<file path="config.mk">
export PLATFORM = asap7
export DESIGN_NAME = ex_mem_stage_reg
export DESIGN_NICKNAME = d
export VERILOG_FILES = /design/src/rtl/ex_mem_stage_reg.sv
export SDC_FILE = /design/constraint.sdc
export NUM_CORES = 1
export LEC_CHECK = 0
export BUFFER_PORTS_ARGS = -buffer_cell BUFx2_ASAP7_75t_R
export CAP_MARGIN = 5
export CORE_ASPECT_RATIO = 1.1
export CORE_MARGIN = 0.5
export CORE_UTILIZATION = 30
export CORNER = TC
export CTS_CLUSTER_DIAMETER = 5
export CTS_CLUSTER_SIZE = 16
export DETAILED_ROUTE_END_ITERATION = 6
export MAX_ROUTING_LAYER = M5
export PLACE_DENSITY = 0.58
export SYNTH_ARGS = -nofsm -noshare
export SYNTH_HDL_FRONTEND = slang
export SYNTH_SLANG_ARGS = --single-unit
</file>
<file path="constraint.sdc">
# times in ps, capacitances in fF
create_clock -name clk -period 330 [get_ports clk]
set_input_delay 49.5 -clock clk [delete_from_list [all_inputs] [get_ports clk]]
set_output_delay 49.5 -clock clk [all_outputs]
set_load 3 [all_outputs]
</file>
<file path="src/rtl/ex_mem_stage_reg.sv">
// ex_mem_stage_reg
//   EX->MEM pipeline register. Captures the ALU result and control, resolves
//   conditional branches from the ALU flags (the ALU has computed rs1-rs2),
//   lane-replicates store data, builds byte strobes and flags misaligned
//   loads/stores. Supports stall (hold everything) and flush (bubble).
//
//   Ports
//     clk, rst_n                    clock / async active-low reset
//     stall_mem, flush_mem          hold / bubble (flush wins)
//     ex_*                          execute-stage inputs
//     mem_*                         registered memory-stage outputs
//
//   No FSM: this is a pure pipeline register with per-edge priority
//   flush > stall > load. Every output is a flop.
module ex_mem_stage_reg #(
    parameter int XLEN   = 32,
    parameter int REG_AW = 5
) (
    input  logic              clk,
    input  logic              rst_n,
    input  logic              stall_mem,
    input  logic              flush_mem,
    input  logic              ex_valid,
    input  logic [XLEN-1:0]   ex_result_alu,
    input  logic              ex_carry,
    input  logic              ex_zero,
    input  logic              ex_negative,
    input  logic              ex_overflow,
    input  logic [XLEN-1:0]   ex_rs2_data,
    input  logic [XLEN-1:0]   ex_pc_plus4,
    input  logic [6:0]        ex_opcode,
    input  logic [2:0]        ex_func3,
    input  logic [REG_AW-1:0] ex_rd,
    input  logic              ex_reg_write,
    input  logic              ex_mem_read,
    input  logic              ex_mem_write,
    input  logic              ex_mem_to_reg,
    input  logic [1:0]        ex_store_type,
    input  logic [2:0]        ex_load_type,
    output logic              mem_valid,
    output logic [XLEN-1:0]   mem_alu_out,
    output logic [XLEN-1:0]   mem_addr,
    output logic [XLEN-1:0]   mem_wdata,
    output logic [3:0]        mem_wstrb,
    output logic [REG_AW-1:0] mem_rd,
    output logic              mem_reg_write,
    output logic              mem_mem_read,
    output logic              mem_mem_write,
    output logic              mem_mem_to_reg,
    output logic [2:0]        mem_load_type,
    output logic              mem_branch_taken,
    output logic              mem_misaligned
);

    localparam logic [6:0] OP_BTYPE = 7'b1100011;
    localparam logic [6:0] OP_JTYPE = 7'b1101111;
    localparam logic [6:0] OP_IJALR = 7'b1100111;

    localparam logic [1:0] STORE_SB  = 2'd0;
    localparam logic [1:0] STORE_SH  = 2'd1;
    localparam logic [1:0] STORE_SW  = 2'd2;

    localparam logic [2:0] LOAD_LH   = 3'd1;
    localparam logic [2:0] LOAD_LW   = 3'd2;
    localparam logic [2:0] LOAD_LHU  = 3'd4;
    localparam logic [2:0] LOAD_DEF  = 3'd7;

    localparam logic [2:0] F3_BEQ  = 3'b000;
    localparam logic [2:0] F3_BNE  = 3'b001;
    localparam logic [2:0] F3_BLT  = 3'b100;
    localparam logic [2:0] F3_BGE  = 3'b101;
    localparam logic [2:0] F3_BLTU = 3'b110;
    localparam logic [2:0] F3_BGEU = 3'b111;

    logic              valid_q,        valid_d;
    logic [XLEN-1:0]   alu_out_q,      alu_out_d;
    logic [XLEN-1:0]   addr_q,         addr_d;
    logic [XLEN-1:0]   wdata_q,        wdata_d;
    logic [3:0]        wstrb_q,        wstrb_d;
    logic [REG_AW-1:0] rd_q,           rd_d;
    logic              reg_write_q,    reg_write_d;
    logic              mem_read_q,     mem_read_d;
    logic              mem_write_q,    mem_write_d;
    logic              mem_to_reg_q,   mem_to_reg_d;
    logic [2:0]        load_type_q,    load_type_d;
    logic              branch_taken_q, branch_taken_d;
    logic              misaligned_q,   misaligned_d;

    logic [1:0]        a;
    logic              br_cond;
    logic [XLEN-1:0]   st_wdata;
    logic [3:0]        st_wstrb;
    logic              st_en;
    logic              st_mis;
    logic              ld_mis;
    logic              mis;

    always_comb begin
        a = ex_result_alu[1:0];

        br_cond = 1'b0;
        if (ex_opcode == OP_BTYPE) begin
            unique case (ex_func3)
                F3_BEQ:  br_cond = ex_zero;
                F3_BNE:  br_cond = !ex_zero;
                F3_BLT:  br_cond = ex_negative ^ ex_overflow;
                F3_BGE:  br_cond = !(ex_negative ^ ex_overflow);
                F3_BLTU: br_cond = !ex_carry;
                F3_BGEU: br_cond = ex_carry;
                default: br_cond = 1'b0;
            endcase
        end

        // Non-store cycles pass rs2 through unmodified; it is a don't-care then.
        st_wdata = ex_rs2_data;
        st_wstrb = 4'b0000;
        st_en    = 1'b0;
        st_mis   = 1'b0;
        if (ex_mem_write) begin
            unique case (ex_store_type)
                STORE_SB: begin
                    st_wdata = {4{ex_rs2_data[7:0]}};
                    st_wstrb = 4'b0001 << a;
                    st_en    = 1'b1;
                end
                STORE_SH: begin
                    st_wdata = {2{ex_rs2_data[15:0]}};
                    st_wstrb = a[1] ? 4'b1100 : 4'b0011;
                    st_en    = 1'b1;
                    st_mis   = a[0];
                end
                STORE_SW: begin
                    st_wstrb = 4'b1111;
                    st_en    = 1'b1;
                    st_mis   = (a != 2'b00);
                end
                default: begin
                    st_en    = 1'b0;
                end
            endcase
        end

        ld_mis = ex_mem_read &&
                 ((((ex_load_type == LOAD_LH) || (ex_load_type == LOAD_LHU)) && a[0]) ||
                  ((ex_load_type == LOAD_LW) && (a != 2'b00)));
        mis = st_mis || ld_mis;

        valid_d        = valid_q;
        alu_out_d      = alu_out_q;
        addr_d         = addr_q;
        wdata_d        = wdata_q;
        wstrb_d        = wstrb_q;
        rd_d           = rd_q;
        reg_write_d    = reg_write_q;
        mem_read_d     = mem_read_q;
        mem_write_d    = mem_write_q;
        mem_to_reg_d   = mem_to_reg_q;
        load_type_d    = load_type_q;
        branch_taken_d = branch_taken_q;
        misaligned_d   = misaligned_q;

        if (flush_mem || (!stall_mem && !ex_valid)) begin
            // Bubble: kill every control bit, leave data fields as they were.
            valid_d        = 1'b0;
            reg_write_d    = 1'b0;
            mem_read_d     = 1'b0;
            mem_write_d    = 1'b0;
            mem_to_reg_d   = 1'b0;
            branch_taken_d = 1'b0;
            misaligned_d   = 1'b0;
            wstrb_d        = 4'b0000;
        end else if (!stall_mem) begin
            valid_d        = 1'b1;
            alu_out_d      = ((ex_opcode == OP_JTYPE) || (ex_opcode == OP_IJALR)) ?
                             ex_pc_plus4 : ex_result_alu;
            addr_d         = ex_result_alu;
            wdata_d        = st_wdata;
            rd_d           = ex_rd;
            mem_to_reg_d   = ex_mem_to_reg;
            load_type_d    = ex_load_type;
            branch_taken_d = br_cond;
            // A misaligned access keeps valid so the trap logic sees it, but
            // must not touch memory or the register file.
            misaligned_d   = mis;
            wstrb_d        = mis ? 4'b0000 : st_wstrb;
            mem_write_d    = st_en && !mis;
            mem_read_d     = ex_mem_read && !mis;
            reg_write_d    = ex_reg_write && !mis;
        end
    end

    always_ff @(posedge clk or negedge rst_n) begin
        if (!rst_n) begin
            valid_q        <= 1'b0;
            alu_out_q      <= '0;
            addr_q         <= '0;
            wdata_q        <= '0;
            wstrb_q        <= 4'b0000;
            rd_q           <= '0;
            reg_write_q    <= 1'b0;
            mem_read_q     <= 1'b0;
            mem_write_q    <= 1'b0;
            mem_to_reg_q   <= 1'b0;
            load_type_q    <= LOAD_DEF;
            branch_taken_q <= 1'b0;
            misaligned_q   <= 1'b0;
        end else begin
            valid_q        <= valid_d;
            alu_out_q      <= alu_out_d;
            addr_q         <= addr_d;
            wdata_q        <= wdata_d;
            wstrb_q        <= wstrb_d;
            rd_q           <= rd_d;
            reg_write_q    <= reg_write_d;
            mem_read_q     <= mem_read_d;
            mem_write_q    <= mem_write_d;
            mem_to_reg_q   <= mem_to_reg_d;
            load_type_q    <= load_type_d;
            branch_taken_q <= branch_taken_d;
            misaligned_q   <= misaligned_d;
        end
    end

    assign mem_valid        = valid_q;
    assign mem_alu_out      = alu_out_q;
    assign mem_addr         = addr_q;
    assign mem_wdata        = wdata_q;
    assign mem_wstrb        = wstrb_q;
    assign mem_rd           = rd_q;
    assign mem_reg_write    = reg_write_q;
    assign mem_mem_read     = mem_read_q;
    assign mem_mem_write    = mem_write_q;
    assign mem_mem_to_reg   = mem_to_reg_q;
    assign mem_load_type    = load_type_q;
    assign mem_branch_taken = branch_taken_q;
    assign mem_misaligned   = misaligned_q;

endmodule

</file>
Yosys cells after proc, flatten, opt, wreduce, memory -nomap -nowiden --
Index checks and enable logic that the tools add are counted.
Operators by class: equality and inequality tests 14, shift operators 1, multiplexer cells 29, bitwise operators 3, reductions and logical operators 23
Operator list (count):
- 2-to-1 mux 32 bit | 2
- one-hot mux 32 bit (2 select lines) | 1
- == test 7 bit (second input constant) | 3
- 2-to-1 mux 4 bit | 5
- 2-to-1 mux 1 bit | 18
- == test 3 bit (second input constant) | 5
- one-hot mux 4 bit (3 select lines) | 1
- logical AND 1 bit | 7
- == test 3 x 1 -> 1 bit (second input constant) | 2
- zero test 1 bit | 6
- one-hot mux 1 bit (6 select lines) | 1
- logical OR 1 bit | 5
- left shift 1 x 2 -> 4 bit (first input constant) | 1
- == test 3 x 2 -> 1 bit (second input constant) | 1
- zero test 3 bit | 1
- OR reduction 3 bit | 1
- == test 2 x 1 -> 1 bit (second input constant) | 1
- == test 2 bit (second input constant) | 1
- zero test 2 bit | 1
- inequality test 2 x 1 -> 1 bit (second input constant) | 1
- inverter 1 bit | 2
- one-hot mux 1 bit (2 select lines) | 1
- AND reduction 2 bit | 1
- nonzero test 2 bit | 1
- XOR 1 bit | 1
Word-level totals: register bits after elaboration 115, input bits 129, output and inout port bits 115

Logic depth before layout (Yosys ltp) --
Gate-level depths: netlist of the first run.
depth in word-level cells 10, mapped depth 6, gate-level depth less buffers 4

Least setup slack after synthesis of the first run --
OpenSTA, ideal clock, no wires.
path type input to register, start point in stall_mem, end point reg wdata_q[13], in the netlist mem_wdata[13], setup time 28.5 ps, arrival 198.9 ps, required time 301.5 ps, setup slack 102.6 ps, cell stages on the path 6, buffers on the path 4, cells stage by stage BUFx6f OR3x1 BUFx6f BUFx3 BUFx3 AOI22x1
On the way: longest elaborated chain between the ends 5, elaborated cells on any way between the ends 6
RTL lines:
- start, declared | RTL line 21 | input logic stall_mem,
- zero test 1 bit
- logical AND 1 bit | RTL line 162 | if (flush_mem || (!stall_mem && !ex_valid)) begin
- logical OR 1 bit | RTL line 162
- inverter 1 bit (no line)
- AND reduction 2 bit (no line) (*)
- end signal, assigned | RTL line 211 | wdata_q <= wdata_d;
- end, declared | RTL line 78 | logic [XLEN-1:0] wdata_q, wdata_d;
Mark *: on every way between the ends. The rest lies on a longest branch, timed or not. A chain may end at the register's enable or synchronous reset.

Worst setup path in the final report of the first run --
start point reg wdata_q[12], in the netlist mem_wdata[12], end point out mem_wdata[12]
RTL lines:
- end, declared | RTL line 43 | output logic [XLEN-1:0] mem_wdata,
No word-level cell between the ends.

==> flow_summary.yaml, run 1 <==
status:
  status: "completed"
yosys:
  yosysSeqAreaShare_pct: 49.8
  syn_area_per_cell_um2: 0.137
  ys_types: 29
  async_reset_ff_share_pct: 100
  synth_area_leader_cell: "DFFASRHQNx1"
  synth_top_cell_area_share_pct: 49.8
  ys.flop_type: "DFFASRHQNx1"
  ys_top_cells_by_area: "DFFASRHQNx1, OR3x1, AO21x1"
  ys_seq_elements: 115
  netlist_instances: 638
  syn_area_um2: 87.6
  yosysWarnings: 1
route:
  wl_m4_um: 219
  drc: 0
  dr.first_iter.drc_count: 121
  post_drt_wl_per_cell_um: 1.96
  vias: 7207
  wl_m2_um: 945
  wl_m3_um: 985
  dr.pass1.iters: 4
  antenna_left: 0
  via_per_inst: 6.22
  routed_wl_um: 2280
placement:
  pre_cts_slack_ps: 56.5
  io_buffers: 243
  place_area_um2: 112
  gp_congestion: 0.589
  hpwlAfterDp_um: 1650
power:
  power_leakage_nw: 85.1
  powerDensity_mw_per_mm2: 10700
  ir_worst_vdd_v: 0.00476
hold_path:
  worstHoldPathType: "input pin to flip-flop"
  min_from: "ex_result_alu[10]"
  min_path_cells: 3
critical_path:
  start_kind: "flip-flop"
  cp_max_fo: 2
  worst-r2r-cell-count: 3
  worstSetupPathType: "flip-flop to output port"
  cp.required_ps: 281
  critical_path.startpoint: "mem_wdata[12]"
  reg2reg_from: "mem_mem_write"
  cp_data_arrival_time_ps: 191
  endpoint_kind: "output port"
final_layout:
  final_cell_area_um2: 119
  seq_area_um2: 43.6
  n_antenna_cell: 0
  fillCellCount: 1515
  area_growth_pct: 36.2
  fin_nets: 1145
  multi_input_area_um2: 34.4
  drive_gt1_share_pct: 43.6
floorplan:
  chipWidth_um: 17.3
  core_area_um2: 290
  fp.dieH_um: 18.9
  rows: 66
  dieArea_um2: 327
  io_pins: 244
  start_util_pct: 30.3
timing:
  tightestPinTransition_ps: 152
  setup_viol: 0
  slew-limit-headroom_pct: 52.6
  slew_violations: 0
  fmax_mhz: 4160
  tns_ps: 0
  fin_ws_ps: 89.9
  period_share_pct: 72.8
  fin_skew_ps: 0
  period_needed_ps: 240
  grt_setup_unrepaired: "no"
  hold_viol: 0
global_routing:
  grt_pass1_vias: 6707
  grt_start_max_net_pins: 71
  grt_pass1_wl_um: 3470
  grt_usage_pct: 10.9
  grt-ovfl-total: 0
clocking:
  insertion_delay_ps: 82
  cts_tree: "done"
  h-tree-depth: 4
  numClockSinks: 115
  cts_buffers: 17
  cts_buffer_depth: 2
  root_buffer: "BUFx4"
  cts.clk_slew.worst_paths_ps: 14
job:
  drv_cap: 0
[power by group]
part / switching [mW] / internal [mW] / total, mW
clock: 0.176 / 0.292 / 0.468
combinational: 0.200 / 0.158 / 0.359
sequential: 0.0238 / 0.426 / 0.449
[cell usage after synthesis, types with 6 or more instances]
| master | number |
|---|---|
| AND3x1 | 10 |
| BUFx3 | 7 |
| DFFASRHQNx1 | 115 |
| NAND2x1 | 19 |
| OA21x2 | 25 |
| BUFx2 | 27 |
| AOI21x1 | 7 |
| AOI22x1 | 17 |
| AND2x2 | 58 |
| OR3x1 | 78 |
| AO21x1 | 69 |
| INVx1 | 134 |
| OA211x2 | 33 |
| AO31x2 | 6 |
[per-stage QoR]
stage / utilization, % / power (mW) / hold slack, ps / cells
after floorplan: - / 0.676 / 22.8 / 752
after global placement: 38.7 / 0.809 / 57.1 / 1098
after detailed placement: 38.7 / 0.810 / 57.0 / 1098
after CTS: 41.0 / 1.28 / 0.742 / 1152
after global routing: 41.2 / 1.32 / 0.0970 / 1159
final: 41.2 / 1.28 / 5.57 / 1159
[logic make-up after synthesis]
kind of cell    after synthesis  share of synthesized area [%]
buf+inv                     178                           10.9
xor+xnor                      3                          0.549
other cells                   1                         0.0499
flops                       115                           49.8
compound gates              164                           20.8
simple gates                177                           17.9
[worst max-delay path, stage by stage (launching register included)]
cell	delay, ps
DFFASRHQNx1	65
INVx1	17
BUFx2	26
[path summary, 6_finish.rpt]
path | slack [ps] | end
hold / removal | 6 | mem_addr[10]
hold reg to reg | 56 | mem_wdata[31]
setup reg to reg | 189 | mem_mem_write
max in group asynchronous | 227 | mem_load_type[0]
setup / recovery | 90 | mem_wdata[12]
min in group asynchronous | 7 | mem_load_type[1]
[layer usage]
layer / up-vias / track usage (%) / part of all wire, %
M1: 2722 / - / -
M2: 3880 / 20.6 / 42
M3: 475 / 14.8 / 43
M4: 130 / 2.85 / 9.6
M5: 0 / 3.44 / 5.5
M6: 0 / - / 0
M7: - / - / 0
[final cells by class]
class	instances	area share, %
tie cells	115	4.21
clock buffers	24	3.86
inverters	137	5.06
multi-input cells	344	28.8
clock inverters	6	0.415
repair buffers	286	17.9
flip-flops and latches	115	36.5
well taps	132	3.23
[cell usage in the layout, fill, tap and decap left out, types with 4 or more instances in the layout]
master and count:
OR3x1 78, AND4x1 5, AOI22x1 17, AO21x1 69, OA21x2 25, OA211x2 33
TIEHIx1 115, AO32x1 4, DFFASRHQNx1 115, BUFx3 10, INVx1 134, NAND2x1 19
AOI21x1 7, BUFx10 22, AO31x2 6, AND2x2 58, BUFx2 274, AND3x1 10
[repair_timing]
item,4_1_cts,5_1_grt
gates resized for setup,0,0
setup endpoints to repair,0,0
setup buffers,0,0
hold buffers,24,7
endpoints found under the hold margin,40,7
(Power assumes the default switching activity.)
==> run 2: changes to the inputs <==
==> constraint.sdc (replaced) <==
# times in ps, capacitances in fF
create_clock -name clk -period 226 [get_ports clk]
set_input_delay 33.9 -clock clk [delete_from_list [all_inputs] [get_ports clk]]
set_output_delay 33.9 -clock clk [all_outputs]
set_load 3 [all_outputs]
==> run 2 against run 1 <==
Core utilization rose by 4.4 points; cell count rose by 14%; routed wire length rose by 8.3%; flip-flop and latch count did not move; non-clock buffer count rose by 156; cell area rose by 11%; clock power rose by 45%.
==> flow_summary.yaml, run 2 (same netlist as run 1, synthesis figures left out) <==
clocking:
  cts_buffer_depth: 2
  cts_tree: "done"
  h-tree-depth: 4
  insertion_delay_ps: 83
  root_buffer: "BUFx4"
  numClockSinks: 115
  cts.clk_slew.worst_paths_ps: 16
  cts_buffers: 17
global_routing:
  grt_start_max_net_pins: 43
  grt_usage_pct: 11.8
  grt_pass1_wl_um: 3750
  grt-ovfl-total: 0
  grt_pass1_vias: 7413
timing:
  grt_setup_unrepaired: "yes"
  hold_viol: 0
  fmax_mhz: 4530
  fin_skew_ps: 0
  tightestPinTransition_ps: 123
  period_needed_ps: 221
  slew-limit-headroom_pct: 61.6
  period_share_pct: 97.7
  tns_ps: 0
  setup_viol: 0
  timing.hold.ws_ps: 5.25
  slew_violations: 0
floorplan:
  chipWidth_um: 17.3
  dieArea_um2: 327
  rows: 66
  io_pins: 244
  core_area_um2: 290
  fp.dieH_um: 18.9
  start_util_pct: 30.3
critical_path:
  cp_max_fo: 2
  endpoint_kind: "output port"
  cp.required_ps: 192
  cp_data_arrival_time_ps: 187
  start_kind: "flip-flop"
  worstSetupPathType: "flip-flop to output port"
placement:
  hpwlAfterDp_um: 1740
  io_buffers: 243
  gp_congestion: 0.592
  place_area_um2: 114
final_layout:
  area_growth_pct: 50.7
  final_cell_area_um2: 132
  fillCellCount: 1484
  multi_input_area_um2: 34.4
  mostFrequentLayoutCells: "BUFx2, INVx1, DFFASRHQNx1, TIEHIx1, OR3x1"
  n_antenna_cell: 0
  layout_commonest_cell: "BUFx2"
  seq_area_um2: 43.6
  drive_gt1_share_pct: 51.4
  final_util_pct: 45.6
  fin_nets: 1301
power:
  clock_power_share_pct: 34.9
  swShare_pct: 32.3
  ir_worst_vdd_v: 0.00620
  power_leakage_nw: 100
  p_seq_share_pct: 33.6
  combPwrFrac_pct: 31.5
  internal-power_mw: 1.32
  p_total_mw: 1.95
  power.switching_mw: 0.629
  powerDensity_mw_per_mm2: 14700
route:
  dr.first_iter.drc_count: 111
  routed_wl_um: 2460
  post_drt_wl_per_cell_um: 1.87
  vias: 7947
  antenna_left: 0
  via_per_inst: 6.03
  drc: 0
  dr.pass1.iters: 5
hold_path:
  worstHoldPathType: "input pin to flip-flop"
job:
  drv_cap: 0
status:
  status: "completed"
run 2: cell types whose count changed in the layout (fill, tap and decap cells not counted):
| cell | before | now |
|---|---|---|
| BUFx3 | 10 | 62 |
| INVx1 | 134 | 131 |
| BUFx2 | 274 | 369 |
| INVx2 | 3 | 6 |
| INVx3 | 3 | 4 |
| BUFx10 | 22 | 19 |
| INVx5 | 1 | 4 |
| BUFx6f | 1 | 11 |
run 2: final cells by class:
| cell class | instances | share of cell area, % |
|---|---|---|
| multi-input combinational | 344 | 26.0 |
| inverter | 137 | 4.60 |
| tie | 115 | 3.81 |
| timing repair buffer | 442 | 25.8 |
| clock buffer | 22 | 3.18 |
| tap | 132 | 2.91 |
| sequential | 115 | 33.0 |
| clock inverter | 10 | 0.662 |
run 2: metrics by stage:
| step | std cells | setup WS, ps |
|---|---|---|
| finish | 1317 | 5.24 |
| global placement | 1121 | -11.7 |
| detailed placement | 1121 | -15.4 |
| floorplan | 752 | 14.2 |
| CTS | 1290 | 0.0918 |
| global route | 1317 | -5.84 |
run 2: critical path, stage by stage (launching register included):
cell         delay (ps)
DFFASRHQNx1          65
INVx1                16
BUFx3                22
run 2: worst paths after layout:
check,endpoint,from,depth (start not counted),slack [ps]
setup / recovery,mem_wdata[26],mem_wdata[26],2,5
hold / removal,mem_addr[18],ex_result_alu[18],4,5
setup reg to reg,mem_wstrb[0],mem_wstrb[0],3,85
hold reg to reg,mem_branch_taken,mem_branch_taken,2,68
max in group asynchronous,mem_alu_out[12],rst_n,6,119
min in group asynchronous,mem_load_type[2],rst_n,5,15
run 2: timing repair:
item,CTS,global route
setup buffers,2,14
setup endpoints to repair,3,27
gates cloned,0,0
hold endpoints to repair,126,13
resized for setup,1,24
hold buffers,135,13
run 2: power by group through the flow:
| stage | sequential, mW | combinational [mW] | clock (mW) |
|---|---|---|---|
| 6_report | 0.655 | 0.613 | 0.679 |
| 5_1_grt | 0.659 | 0.641 | 0.707 |
| 4_1_cts | 0.656 | 0.582 | 0.687 |
| 3_5_place_dp | 0.666 | 0.528 | 0 |
| 3_3_place_gp | 0.666 | 0.527 | 0 |
| 2_1_floorplan | 0.662 | 0.325 | 0 |
run 2: routing by layer:
metal	global-route usage, %	up-vias	wire [um]
M7	-	-	0
M6	-	0	0
M5	3.07	0	106
M4	3.16	118	259
M3	16.9	567	1140
M2	21.6	4226	957
M1	-	3036	-
==> run 3: changes to the inputs <==
==> constraint.sdc (replaced) <==
# times in ps, capacitances in fF
create_clock -name clk -period 273 [get_ports clk]
set_input_delay 40.95 -clock clk [delete_from_list [all_inputs] [get_ports clk]]
set_output_delay 40.95 -clock clk [all_outputs]
set_load 3 [all_outputs]
==> run 3 against run 2 <==
Hold slack better by 0.48 ps; sequential power down 17%; sequential share of layout area up 1.9 points; critical endpoint is now mem_wdata[9]; highest routed layer unchanged.
==> flow_summary.yaml, run 3 (same netlist as run 1, synthesis figures left out) <==
job:
  drv_cap: 0
clocking:
  cts_buffer_depth: 2
  cts.clk_slew.worst_paths_ps: 16
  numClockSinks: 115
  cts_buffers: 17
  post_cts_resized: 0
  insertion_delay_ps: 82
  h-tree-depth: 4
  cts_tree: "done"
  root_buffer: "BUFx4"
route:
  antenna_left: 0
  dr.pass1.iters: 3
  post_drt_wl_per_cell_um: 1.93
  drc: 0
  via_per_inst: 6.18
  wl_m4_um: 246
  wl_m2_um: 944
  vias: 7570
  routed_wl_um: 2360
  wl_m3_um: 1060
  dr.first_iter.drc_count: 136
critical_path:
  critPathSlowestCell: "DFFASRHQNx1"
  endpoint_kind: "output port"
  cp_max_fo: 2
  worst-r2r-cell-count: 3
  cpPeakStageDelay_ps: 66
  critical_path.startpoint: "mem_wdata[9]"
  crit_chain: "INVx1 -> BUFx2"
  worstSetupPathType: "flip-flop to output port"
  r2r-end: "mem_wstrb[1]"
  start_kind: "flip-flop"
  cp.required_ps: 232
  cp_data_arrival_time_ps: 190
  reg2reg_from: "mem_wstrb[1]"
  rrSetupSlack_ps: 132
timing:
  timing.hold.ws_ps: 5.73
  tightestPinTransition_ps: 146
  grt_setup_unrepaired: "no"
  hold_viol: 0
  slew_violations: 0
  period_share_pct: 84.8
  period_needed_ps: 231
  slew-limit-headroom_pct: 54.3
  fin_skew_ps: 0
  fmax_mhz: 4320
  tns_ps: 0
  setup_viol: 0
final_layout:
  n_antenna_cell: 0
  layout_commonest_cell: "BUFx2"
  final_cell_area_um2: 125
  fin_nets: 1210
  mostFrequentLayoutCells: "BUFx2, INVx1, DFFASRHQNx1, TIEHIx1, OR3x1"
  drive_gt1_share_pct: 47.0
  area_growth_pct: 42.5
  fillCellCount: 1532
global_routing:
  busiest_layer: "M2"
  grt-ovfl-total: 0
  grt_pass1_vias: 7009
  grtUsagem3_pct: 15.9
  grt_start_max_net_pins: 41
  grt_usage_pct: 11.5
  grt_pass1_wl_um: 3650
  gr-usage-m2_pct: 21.5
  gr-usage-m4_pct: 3.02
placement:
  hpwlAfterDp_um: 1720
  io_buffers: 243
  gp_congestion: 0.590
  place_area_um2: 114
power:
  p_total_mw: 1.56
  powerDensity_mw_per_mm2: 12500
  ir_worst_vdd_v: 0.00452
  power_leakage_nw: 91.9
hold_path:
  min_path_cells: 4
  worstHoldPathType: "input pin to flip-flop"
  min_from: "ex_opcode[3]"
  hold_end: "mem_branch_taken"
floorplan:
  start_util_pct: 30.3
  fp.dieH_um: 18.9
  chipWidth_um: 17.3
  dieArea_um2: 327
  core_area_um2: 290
  io_pins: 244
  rows: 66
status:
  status: "completed"
==> run 3: changes by cell type in the layout (fill, tap and decap cells not counted) <==
cell | before | now
INVx2 | 6 | 3
INVx4 | 2 | 4
INVx3 | 4 | 2
BUFx6f | 11 | 15
INVx5 | 4 | 0
BUFx8 | 2 | 3
BUFx3 | 62 | 11
BUFx2 | 369 | 327
INVx1 | 131 | 134
==> run 3: how the worst max path moves through the flow <==
| stage | endpoint | slack, ps | cells past startpoint |
|---|---|---|---|
| CTS | mem_wdata[12] | 38 | 2 |
| global placement | mem_alu_out[30] | 34 | 6 |
| floorplan | mem_wdata[13] | 54 | 6 |
| detailed placement | mem_branch_taken | 33 | 6 |
| finish | mem_wdata[9] | 42 | 2 |
| global route | mem_wdata[24] | 32 | 2 |
==> run 3: critical path: cells and delay by family, from the launching register on <==
| family | cells | cell delay, ps |
|---|---|---|
| buffers and inverters | 2 | 39 |
| flip-flops | 1 | 66 |
==> run 3: what timing repair did <==
action | 4_1_cts | 5_1_grt
hold endpoints to repair | 91 | 3
hold buffers | 80 | 3
setup buffers | 0 | 0
==> run 3: area by class of cell <==
class	count	area (um^2)	area share, %
Tie cell	115	5.03	4.03
Clock inverter	6	0.496	0.397
Multi-Input combinational cell	344	34.4	27.5
Tap cell	132	3.85	3.08
Inverter	137	6.04	4.83
Sequential cell	115	43.6	34.9
Clock buffer	25	4.65	3.72
Timing Repair Buffer	351	26.8	21.5
==> run 3: metal layers <==
layer	share of wire [%]	up-vias
M1	-	2853
M2	40	4073
M3	45	515
M4	10	129
M5	4.7	0
M6	0	0
M7	0	-
==> run 3: per-stage QoR <==
stage | worst slack [ps] | utilization, % | std cells
final | 41.6 | 43.1 | 1225
after global routing | 31.5 | 43.1 | 1225
after CTS | 38.2 | 43.0 | 1222
after detailed placement | 33.4 | 39.3 | 1111
after global placement | 33.8 | 39.3 | 1111
after floorplan | 54.1 | - | 752
==> run 3: report_power, final <==
group          switching [mW]  leakage, nW  internal, mW
clock                   0.213         7.37         0.354
combinational           0.248         64.3         0.205
sequential             0.0291         20.2         0.514
